`config.mk`:
```
export PLATFORM = ihp-sg13g2
export DESIGN_NAME = seq_gen_serial_flat
export DESIGN_NICKNAME = d
export VERILOG_FILES = /design/src/rtl/seq_gen_serial_if.sv /design/src/rtl/seq_gen_serial.sv /design/src/flat_wrapper.sv
export SDC_FILE = /design/constraint.sdc
export NUM_CORES = 1
export LEC_CHECK = 0
export BUFFER_PORTS_ARGS = -buffer_cell sg13g2_buf_2
export CORE_MARGIN = 20
export CORE_UTILIZATION = 60
export DETAILED_ROUTE_END_ITERATION = 16
export PLACE_DENSITY = 0.93
export SETUP_SLACK_MARGIN = 0.3
export SYNTH_ARGS = -nofsm -noshare
export SYNTH_HDL_FRONTEND = slang
export SYNTH_SLANG_ARGS = --single-unit
```
`constraint.sdc`:
```
create_clock -name clk -period 2.95 [get_ports clk]
set_clock_uncertainty 0.1 [all_clocks]
set_input_delay 0.885 -clock clk [delete_from_list [all_inputs] [get_ports clk]]
set_output_delay 0.885 -clock clk [all_outputs]
set_load 0.01 [all_outputs]
```
`src/rtl/seq_gen_serial_if.sv`:
```
// Handshake/data bundle between a sequence controller (master) and the
// serial pattern transmitter (slave).
interface seq_gen_serial_if #(
  parameter int WIDTH = 8,
  parameter int LENW  = 4
);
  logic             start;
  logic [WIDTH-1:0] pattern;
  logic [LENW-1:0]  len;
  logic             repeat_en;
  logic             stop;
  logic             x_out;
  logic             valid;
  logic             busy;
  logic             done;
  logic [LENW-1:0]  bit_cnt;

  modport master (
    output start, pattern, len, repeat_en, stop,
    input  x_out, valid, busy, done, bit_cnt
  );

  modport slave (
    input  start, pattern, len, repeat_en, stop,
    output x_out, valid, busy, done, bit_cnt
  );
endinterface

```
`src/rtl/seq_gen_serial.sv`:
```
// Serial bit-sequence transmitter: loads a pattern and shifts it out MSB-first,
// one-shot or continuously repeating, with a busy/done handshake.
module seq_gen_serial #(
  parameter int WIDTH = 8,
  parameter int LENW  = 4
) (
  input logic            clk,
  input logic            clr,
  seq_gen_serial_if.slave bus
);

  typedef enum logic [1:0] {
    S_IDLE,
    S_SEND,
    S_DONE
  } state_e;

  // Lengths carry one extra bit so len_eff == WIDTH fits even when WIDTH == 2**LENW.
  localparam int            LW      = LENW + 1;
  localparam logic [LW-1:0] WIDTH_L = LW'(WIDTH);

  state_e           state_q, state_d;
  logic [WIDTH-1:0] shreg_q, shreg_d;
  logic [WIDTH-1:0] pat_q,   pat_d;
  logic [LW-1:0]    len_q,   len_d;
  logic [LENW-1:0]  cnt_q,   cnt_d;

  logic [LW-1:0]    len_ext;
  logic [LW-1:0]    len_eff;
  logic             last_bit;

  assign len_ext  = {1'b0, bus.len};
  assign len_eff  = (len_ext == '0 || len_ext > WIDTH_L) ? WIDTH_L : len_ext;
  assign last_bit = ({1'b0, cnt_q} == (len_q - LW'(1)));

  // NOTE: every flop is cleared by clr, including the pattern and length
  // holding registers, so nothing from an aborted send survives a reset.
  always_ff @(posedge clk or negedge clr) begin
    if (!clr) begin
      state_q <= S_IDLE;
      shreg_q <= '0;
      pat_q   <= '0;
      len_q   <= '0;
      cnt_q   <= '0;
    end else begin
      // NOTE: non-blocking assignments so every flop samples pre-edge values.
      state_q <= state_d;
      shreg_q <= shreg_d;
      pat_q   <= pat_d;
      len_q   <= len_d;
      cnt_q   <= cnt_d;
    end
  end

  always_comb begin
    // NOTE: hold-value defaults first, so no path through this block infers a latch.
    state_d = state_q;
    shreg_d = shreg_q;
    pat_d   = pat_q;
    len_d   = len_q;
    cnt_d   = cnt_q;

    unique case (state_q)
      S_IDLE: begin
        if (bus.start) begin
          pat_d   = bus.pattern;
          len_d   = len_eff;
          shreg_d = bus.pattern << (WIDTH_L - len_eff);
          cnt_d   = '0;
          state_d = S_SEND;
        end
      end

      S_SEND: begin
        if (!last_bit) begin
          shreg_d = shreg_q << 1;
          cnt_d   = cnt_q + LENW'(1);
        end else if (bus.repeat_en && !bus.stop) begin
          // Reload from the held copy so the next pass follows with no gap.
          shreg_d = pat_q << (WIDTH_L - len_q);
          cnt_d   = '0;
        end else begin
          state_d = S_DONE;
        end
      end

      S_DONE: state_d = S_IDLE;

      default: state_d = S_IDLE;
    endcase
  end

  always_comb begin
    bus.x_out   = 1'b0;
    bus.valid   = 1'b0;
    bus.busy    = 1'b0;
    bus.done    = 1'b0;
    bus.bit_cnt = '0;

    unique case (state_q)
      S_SEND: begin
        bus.x_out   = shreg_q[WIDTH-1];
        bus.valid   = 1'b1;
        bus.busy    = 1'b1;
        bus.bit_cnt = cnt_q;
      end
      S_DONE:  bus.done = 1'b1;
      default: ;
    endcase
  end

endmodule

```
`src/flat_wrapper.sv`:
```
// flat-port wrapper written by rule: the top's interface ports become plain ports
module seq_gen_serial_flat 
#(
  parameter int WIDTH = 8,
  parameter int LENW  = 4
)
  (clk, clr, bus_start, bus_pattern, bus_len, bus_repeat_en, bus_stop, bus_x_out, bus_valid, bus_busy, bus_done, bus_bit_cnt);
  seq_gen_serial_if #(.WIDTH(WIDTH), .LENW(LENW)) bus_i ();
  input logic clk;
  input logic clr;
  input wire logic [$bits(bus_i.start)-1:0] bus_start;
  input wire logic [$bits(bus_i.pattern)-1:0] bus_pattern;
  input wire logic [$bits(bus_i.len)-1:0] bus_len;
  input wire logic [$bits(bus_i.repeat_en)-1:0] bus_repeat_en;
  input wire logic [$bits(bus_i.stop)-1:0] bus_stop;
  output wire logic [$bits(bus_i.x_out)-1:0] bus_x_out;
  output wire logic [$bits(bus_i.valid)-1:0] bus_valid;
  output wire logic [$bits(bus_i.busy)-1:0] bus_busy;
  output wire logic [$bits(bus_i.done)-1:0] bus_done;
  output wire logic [$bits(bus_i.bit_cnt)-1:0] bus_bit_cnt;
  assign bus_i.start = bus_start;
  assign bus_i.pattern = bus_pattern;
  assign bus_i.len = bus_len;
  assign bus_i.repeat_en = bus_repeat_en;
  assign bus_i.stop = bus_stop;
  assign bus_x_out = bus_i.x_out;
  assign bus_valid = bus_i.valid;
  assign bus_busy = bus_i.busy;
  assign bus_done = bus_i.done;
  assign bus_bit_cnt = bus_i.bit_cnt;
  seq_gen_serial #(.WIDTH(WIDTH), .LENW(LENW)) u_core (.clk(clk), .clr(clr), .bus(bus_i));
endmodule
```
==> results of run 1 <==
## metrics by stage
stage	worst slack, ns	hold slack [ns]	power [mW]	instances	area [um2]
final	0.9594	0.2044	1.863	297	4088
after global routing	0.8801	0.2244	1.971	297	4088
after CTS	0.9637	0.2085	1.847	297	4088
after detailed placement	0.8232	0.1933	1.704	290	4004
after global placement	0.8766	0.1865	1.671	290	4004
after floorplan	0.9787	0.1602	1.519	263	3848
## report_power, final
part	switching, mW	internal (mW)	total (mW)
clock network	0.0771	0.0648	0.142
logic	0.523	0.404	0.927
registers	0.0950	0.699	0.794
## sequential cells by signal, indices dropped and copies added (netlist names)
| register | count |
|---|---|
| u_core.shreg_q | 8 |
| u_core.pat_q | 8 |
| u_core.len_q | 4 |
| u_core.cnt_q | 4 |
| u_core.state_q | 2 |
## cell type report
cell class              instances  share of cell area (%)
clock buffers                   5                   1.775
multi-input cells             204                   55.61
flip-flops and latches         26                   31.16
repair buffers                 44                   8.877
inverters                      16                   2.308
clock inverters                 2                  0.2663
## worst register-to-register path: cells and delay by family, from the launching register on
family                 cells  stage delay, ns
AOI/OAI and AO/OA          3            0.42
buffers and inverters      2            0.34
DFF                        1            0.19
and+or+nand+nor            3            0.54
## kinds of logic (layout without fill, tap and decap cells)
family	Yosys count	in the layout	share of synthesized area [%]
simple gates	113	113	27.87
compound gates	68	68	19.09
buf+inv	33	67	7.827
flops	26	26	33.10
mux	20	20	10.99
xor+xnor	3	3	1.132
## placed cells by master (no fill, tap or decap)
master and n:
sg13g2_dfrbpq_1 26, sg13g2_nand2_2 1, sg13g2_mux2_1 17, sg13g2_nand3b_1 4
sg13g2_a21oi_1 10, sg13g2_nand2b_1 12, sg13g2_inv_2 1, sg13g2_a21oi_2 1
sg13g2_or3_1 2, sg13g2_o21ai_1 29, sg13g2_and2_1 8, sg13g2_nor2b_1 11
sg13g2_or4_1 2, sg13g2_and4_1 1, sg13g2_xnor2_1 3, sg13g2_nor4_1 3
sg13g2_and3_1 8, sg13g2_or2_1 5, sg13g2_nand4_1 7, sg13g2_nor2_1 14
sg13g2_a21o_1 6, sg13g2_nand2_1 13, sg13g2_buf_2 24, sg13g2_nor2_2 1
sg13g2_nand3_1 13, sg13g2_nor3_1 7, sg13g2_buf_4 5, sg13g2_inv_4 1
sg13g2_a221oi_1 14, sg13g2_nor3_2 1, sg13g2_inv_1 16, sg13g2_buf_1 20
sg13g2_a22oi_1 8, sg13g2_mux4_1 3
## metal layers
layer | part of all wire [%] | track usage [%]
Metal4 | 6.2 | 0
Metal2 | 49 | 19.91
Metal5 | 0 | 0
Metal3 | 44 | 11.80
## worst max path at each step
stage               cells after the start  slack [ns]                end               from
floorplan                               7        0.98  u_core.shreg_q[7]         bus_len[0]
global placement                        8        0.88  u_core.shreg_q[7]         bus_len[1]
detailed placement                      8        0.82  u_core.shreg_q[7]         bus_len[0]
CTS                                     4        0.96     bus_bit_cnt[2]  u_core.state_q[1]
global route                            4        0.88     bus_bit_cnt[2]  u_core.state_q[1]
finish                                  4        0.96     bus_bit_cnt[2]  u_core.state_q[1]
==> results.txt, run 1 <==
----------------------------------------------------
[Run status]
  Status ... complete, no violations

[Clock network]
  Number of sinks on the clock net ... 26
  Number of setup buffers added after CTS ... 0
  Cts hold-fix bufs ... 0
  Buffer cell driving the clock tree root ... sg13g2_buf_4
  Buffers from clock root to sink, at most ... 2
  Clock transition at the register clock pins on the worst setup and hold paths after CTS ... 0.05 ns
  H-Tree Level Count ... 2
  TritonCTS clock tree ... built
  Post-cts sizing count ... 0
  Clock network latency to the later pin of the worst-skew pair ... 0.19 ns
  Clock buffer count from CTS ... 5

[Floorplanning]
  Area inside the core boundary ... 6024 um2
  Die height ... 120.1 um
  Well Taps ... 0
  Initial standard-cell utilization of the core ... 63.89%
  Die X ... 120.1 um
  I/O pin count ... 25
  Rows ... 20
  Die area ... 14,420 um2

[Pwr]
  Worst supply voltage drop on vdd ... 2.817 mV
  Leakage Power ... 140.4 nW
  Total power per unit cell area ... 455.8 nW/um2

[Detailed routing]
  Number of DRC violations after detailed-routing iteration 0 ... 153
  Metal4 Routed Length ... 489 um
  Remaining design rule violation count ... 0
  WL Metal2 ... 3867 um
  Wirelength, routed ... 7844 um
  Vias per cell ... 7.283
  Number of antenna-violating nets in the routed design ... 0
  Metal3 Routed Length ... 3487 um
  Average detailed-routed wire length per instance ... 26.41 um
  Number of iterations in the first detailed-routing pass ... 4
  Vias post-DR ... 2,163

[Worst setup path]
  Capture instance of the worst register-to-register path ... u_core.shreg_q[1]
  Setup slack on the worst flop-to-flop path ... 1.23 ns
  Buffer and inverter count on the worst path ... 2
  Depth of the worst register-to-register path ... 8
  Critical path launch point type ... flop
  Required time worst endpoint ... 1.97 ns
  Maximum single-stage delay on the critical path ... 0.23 ns
  Critical Path Sink Type ... primary output
  Worst endpoint data arrival time ... 1.01 ns
  Worst Setup Path Type ... flop to primary output
  Cell chain of the critical path ... nand2b_1, buf_1, nor2_1, buf_2
  Critical path's top delay family ... buffers and inverters
  Source of the worst register-to-register timing path ... u_core.len_q[0]
  Max FO, Critical Path ... 7
  Cell type of the slowest stage on the worst timing path ... sg13g2_dfrbpq_1

[Yosys]
  Seq/Total Area, Yosys ... 33.10%
  Largest area contributor in the netlist ... sg13g2_dfrbpq_1
  Syn avg cell area ... 14.63 um2
  Top cells by instance count after synthesis ... sg13g2_o21ai_1 (29), sg13g2_dfrbpq_1 (26), sg13g2_mux2_1 (17)
  Largest cells by area after synthesis ... sg13g2_dfrbpq_1 (33%), sg13g2_mux2_1 (8.0%), sg13g2_o21ai_1 (6.8%)
  Synthesized Nets ... 280
  FF+latch count, synth ... 26
  Synth unique cells ... 36
  Most used DFF post-synth ... sg13g2_dfrbpq_1
  Number of warnings reported in the yosys synthesis log ... 1
  Mapped Area ... 3848 um2
  Most frequent cell after synthesis ... sg13g2_o21ai_1
  Cell count after synthesis ... 263
  Yosys top cell area share ... 33.10%

[Timing]
  Total negative slack ... 0 ns
  Timing-limited maximum frequency ... 0.5024 GHz
  Final Slew Violations ... 0
  Worst slew margin ... 87.41%
  Post-layout minimum cycle time ... 1.991 ns
  Count of endpoints failing setup in the final report ... 0
  Period Utilization, post-route ... 67.48%
  Setup repair after global routing missed its margin ... false
  Transition at the pin with the smallest max-transition slack ... 0.3157 ns
  Number of max-fanout violations in the final report ... 0
  Final hold violation count ... 0

[Cells and area]
  Flip-flop and latch area ... 1274 um2
  Layout overhead on the synthesized area ... 6.223%
  Diode insertion count for antenna repair ... 0
  Area occupied by multi-input gates ... 2273 um2
  Nets ... 314
  Fraction of final layout cells with drive strength greater than 1 ... 11.78%
  Utilization after layout ... 67.86%
  Fillers ... 301

[Worst hold path]
  Destination of the worst hold path ... u_core.shreg_q[3]
  Worst min path class ... flop to flop
  Cells on Worst Hold Path ... 2
  Hold path start ... u_core.shreg_q[3]

[Place]
  Routability-driven placement congestion ratio ... 0.5139
  PortBufs ... 24
  Half-perimeter wire length of the detailed placement result ... 6274 um

[GRT]
  Global-route wire length before repair ... 12,370 um
  Antenna violations before repair ... 0
  Largest net degree at the start of global routing ... 9
  Final global-route overflow total ... 0
  Via count of the first global-routing pass ... 2,020
  GRT Total Usage ... 7.666%

[Job]
  Maximum Capacitance Violations ... 0

----------------------------------------------------
Note: power is estimated with default switching activity, not from simulation.
==> run 2, diff against run 1 <==
--- a/config.mk
+++ b/config.mk
@@ -5,9 +5,10 @@
 export SDC_FILE = /design/constraint.sdc
 export NUM_CORES = 1
 export LEC_CHECK = 0
+export ABC_AREA = 1
 export BUFFER_PORTS_ARGS = -buffer_cell sg13g2_buf_2
 export CORE_MARGIN = 20
-export CORE_UTILIZATION = 60
+export CORE_UTILIZATION = 59
 export DETAILED_ROUTE_END_ITERATION = 16
 export PLACE_DENSITY = 0.93
 export SETUP_SLACK_MARGIN = 0.3
==> constraint.sdc (replaced) <==
create_clock -name clk -period 1.9 [get_ports clk]
set_clock_uncertainty 0.1 [all_clocks]
set_input_delay 0.57 -clock clk [delete_from_list [all_inputs] [get_ports clk]]
set_output_delay 0.57 -clock clk [all_outputs]
set_load 0.01 [all_outputs]
==> run 2 against run 1 <==
Non-clock buffer count rose by 6. Cell count rose by 7.7%. Clock power rose by 49%. Sequential power rose by 57%. Global-route usage fell by 1.2 points. First-iteration DRC count fell by 20%. Final area fell by 5.5%. Core utilization rose by 3.5 points. Sequential share of layout area rose by 1.9 points. Sequential cell count did not move. Largest cell class unchanged.
==> results.txt, run 2 <==
----------------------------------------------------
[Floorplanning]
  Initial standard-cell utilization of the core ... 62.19% (-1.7 points)
  Die area ... 13,350 um2 (-7.4%)
  Well Taps ... 0 (unchanged)
  Die height ... 115.5 um (-3.8%)
  I/O pin count ... 25 (unchanged)
  Rows ... 19 (-5.0%)
  Area inside the core boundary ... 5412 um2 (-10%)
  Die X ... 115.5 um (-3.8%)

[GRT]
  Via count of the first global-routing pass ... 1,745 (-14%)
  Most utilized layer in the global route result ... Metal2
  Global-route wire length before repair ... 10,220 um (-17%)
  Metal4 Use GR ... 0.1408% (+0.14 points)
  Largest net degree at the start of global routing ... 9 (unchanged)
  GRT Total Usage ... 6.504% (-1.2 points)
  Antenna violations before repair ... 0 (unchanged)
  Metal2 GRT Util ... 17.18% (-2.7 points)
  Final global-route overflow total ... 0 (unchanged)
  Routing usage on Metal3 ... 9.685% (-2.1 points)

[Detailed routing]
  Metal3 Routed Length ... 2811 um (-19%)
  Average detailed-routed wire length per instance ... 21.18 um (-20%)
  WL Metal2 ... 3436 um (-11%)
  Number of iterations in the first detailed-routing pass ... 4 (unchanged)
  Vias per cell ... 6.191 (-15%)
  Metal4 Routed Length ... 528 um (+8.0%)
  Number of DRC violations after detailed-routing iteration 0 ... 123 (-20%)
  Vias post-DR ... 1,981 (-8.4%)
  Wirelength, routed ... 6776 um (-14%)
  Remaining design rule violation count ... 0 (unchanged)
  Number of antenna-violating nets in the routed design ... 0 (unchanged)

[Clock network]
  Cts hold-fix bufs ... 0 (unchanged)
  Number of sinks on the clock net ... 26 (unchanged)
  Clock network latency to the later pin of the worst-skew pair ... 0.19 ns (about the same)
  H-Tree Level Count ... 2 (unchanged)
  Clock buffer count from CTS ... 5 (unchanged)
  Buffer cell driving the clock tree root ... sg13g2_buf_4
  TritonCTS clock tree ... built
  Clock transition at the register clock pins on the worst setup and hold paths after CTS ... 0.05 ns (about the same)
  Buffers from clock root to sink, at most ... 2 (unchanged)

[Worst hold path]
  Worst min path class ... flop to flop
  Cells on Worst Hold Path ... 2 (unchanged)

[Yosys]
  Cell count after synthesis ... 272 (+3.4%)
  FF+latch count, synth ... 26 (unchanged)
  Most frequent cell after synthesis ... sg13g2_nand2_1
  Seq/Total Area, Yosys ... 37.84% (+4.7 points)
  Largest cells by area after synthesis ... sg13g2_dfrbpq_1 (38%), sg13g2_nand2_1 (9.3%), sg13g2_nor2_1 (7.1%)
  Mapped Area ... 3366 um2 (-13%)
  Syn avg cell area ... 12.37 um2 (-15%)
  Most used DFF post-synth ... sg13g2_dfrbpq_1
  Top cells by instance count after synthesis ... sg13g2_nand2_1 (43), sg13g2_inv_1 (34), sg13g2_nor2_1 (33), sg13g2_dfrbpq_1 (26)
  Number of warnings reported in the yosys synthesis log ... 1 (unchanged)
  Largest area contributor in the netlist ... sg13g2_dfrbpq_1
  Synth unique cells ... 28 (-22%)
  Yosys top cell area share ... 37.84% (+4.7 points)
  Synthesized Nets ... 289 (+3.2%)

[Timing]
  Setup repair after global routing missed its margin ... true
  Final hold violation count ... 0 (unchanged)
  Setup slack after layout ... 0.3117 ns (-0.6478 ns)
  Period Utilization, post-route ... 83.60%
  Number of max-fanout violations in the final report ... 0 (unchanged)
  Timing-limited maximum frequency ... 0.6296 GHz
  Transition at the pin with the smallest max-transition slack ... 0.2283 ns (-0.08743 ns)
  Worst slew margin ... 90.90% (+3.5 points)
  Post-layout minimum cycle time ... 1.588 ns
  Final Slew Violations ... 0 (unchanged)
  Total negative slack ... 0 ns (unchanged)
  Count of endpoints failing setup in the final report ... 0 (unchanged)

[Place]
  Number of cells in the design after placement ... 301 (+3.8%)
  Routability-driven placement congestion ratio ... 0.5114 (-0.49%)
  Half-perimeter wire length of the detailed placement result ... 5103 um (-19%)
  PortBufs ... 24 (unchanged)
  Pre-CTS setup slack ... 0.05589 ns (-0.7673 ns)

[Pwr]
  Total power per unit cell area ... 772.2 nW/um2 (+69%)
  Worst supply voltage drop on vdd ... 14.17 mV (+400%)
  Leakage Power ... 121.1 nW (-14%)

[Cells and area]
  Most common cell after layout, fill and taps aside ... sg13g2_nand2_1
  Nets ... 337 (+7.3%)
  Area occupied by multi-input gates ... 1822 um2 (-20%)
  Most used cells in the layout excluding fill and tap cells ... sg13g2_nand2_1 (41), sg13g2_inv_1 (32), sg13g2_buf_2 (27)
  Diode insertion count for antenna repair ... 0 (unchanged)
  Layout overhead on the synthesized area ... 14.82%
  Flip-flop and latch area ... 1279 um2 (+0.43%)
  Non-filler instance count after layout ... 320 (+7.7%)
  Fraction of final layout cells with drive strength greater than 1 ... 22.81% (+11 points)
  Largest registers ... u_core.pat_q x8, u_core.shreg_q x8
  Fillers ... 257 (-15%)

[Worst setup path]
  Maximum single-stage delay on the critical path ... 0.22 ns (about the same)
  Cell type of the slowest stage on the worst timing path ... sg13g2_o21ai_1
  Critical path launch point type ... input pin
  Max FO, Critical Path ... 4 (-3)
  Depth of the worst register-to-register path ... 14 (+6)
  Worst endpoint data arrival time ... 1.56 ns (+0.55 ns)
  Critical Path Sink Type ... flop
  Worst Setup Path Type ... input pin to flop
  Cell chain of the critical path ... buf_2, inv_2, nand2_2, o21ai_1, buf_2, nor2_1, a21oi_1, nor2_1, or2_1, nor3_2, a21oi_1
  Required time worst endpoint ... 1.88 ns (-0.09 ns)

[Run status]
  Status ... complete, no violations

[Job]
  Maximum Capacitance Violations ... 0 (unchanged)

----------------------------------------------------
==> run 2: layout make-up <==
cell class,instances,share of cell area (%)
clock buffer,5,1.878
clock inverter,2,0.2817
inverter,36,5.540
multi-input combinational,201,47.14
sequential,26,33.10
timing repair buffer,50,12.07
==> run 2: worst paths after layout <==
path	start	endpoint	slack, ns
min	u_core.shreg_q[6]	u_core.shreg_q[6]	0.20
min in group asynchronous	clr	u_core.len_q[3]	0.51
max in group asynchronous	clr	u_core.pat_q[3]	0.91
min reg2reg	u_core.shreg_q[6]	u_core.shreg_q[6]	0.20
max	bus_len[3]	u_core.shreg_q[7]	0.31
max reg2reg	u_core.len_q[0]	u_core.shreg_q[6]	0.37
==> run 2: logic make-up after synthesis <==
logic type      count (synthesis)  synth area share, %
compound gates                 50                13.96
xor+xnor                        3                1.294
buf+inv                        45                9.758
flops                          26                37.84
mux                             1               0.5391
simple gates                  147                36.60
==> run 2: metal layers <==
metal	up-vias	share of wire (%)
Metal1	1005	-
Metal2	882	51
Metal3	94	41
Metal4	0	7.8
Metal5	-	0
==> run 2: where the power goes <==
part	total, mW	internal, mW	switching [mW]
clock network	0.212	0.100	0.112
logic	1.52	0.596	0.926
registers	1.25	1.12	0.130
total	2.98	1.82	1.17
==> run 2: worst max-delay path: cells and delay by family <==
family                 cells  cell delay, ns
AOI/OAI and AO/OA          3            0.37
buffers and inverters      3            0.27
and+or+nand+nor            5            0.35
==> run 2: metrics by stage <==
stage / power, mW / hold slack [ns] / instance area [um2] / util (%)
4_1_cts: 2.815 / 0.2016 / 3676 / 67.92
3_5_place_dp: 2.572 / 0.1859 / 3560 / 65.77
3_3_place_gp: 2.529 / 0.1818 / 3560 / 65.77
5_1_grt: 3.177 / 0.2192 / 3865 / 71.40
6_report: 2.984 / 0.1997 / 3865 / 71.40
2_1_floorplan: 2.309 / 0.1684 / 3366 / -
==> run 2: what timing repair did <==
| item | in CTS | in global routing |
|---|---|---|
| hold endpoints to repair | 0 | 0 |
| gates resized for setup | 6 | 24 |
| setup endpoints to repair | 13 | 15 |
| setup buffers | 2 | 10 |
| pin swaps | 2 | 17 |
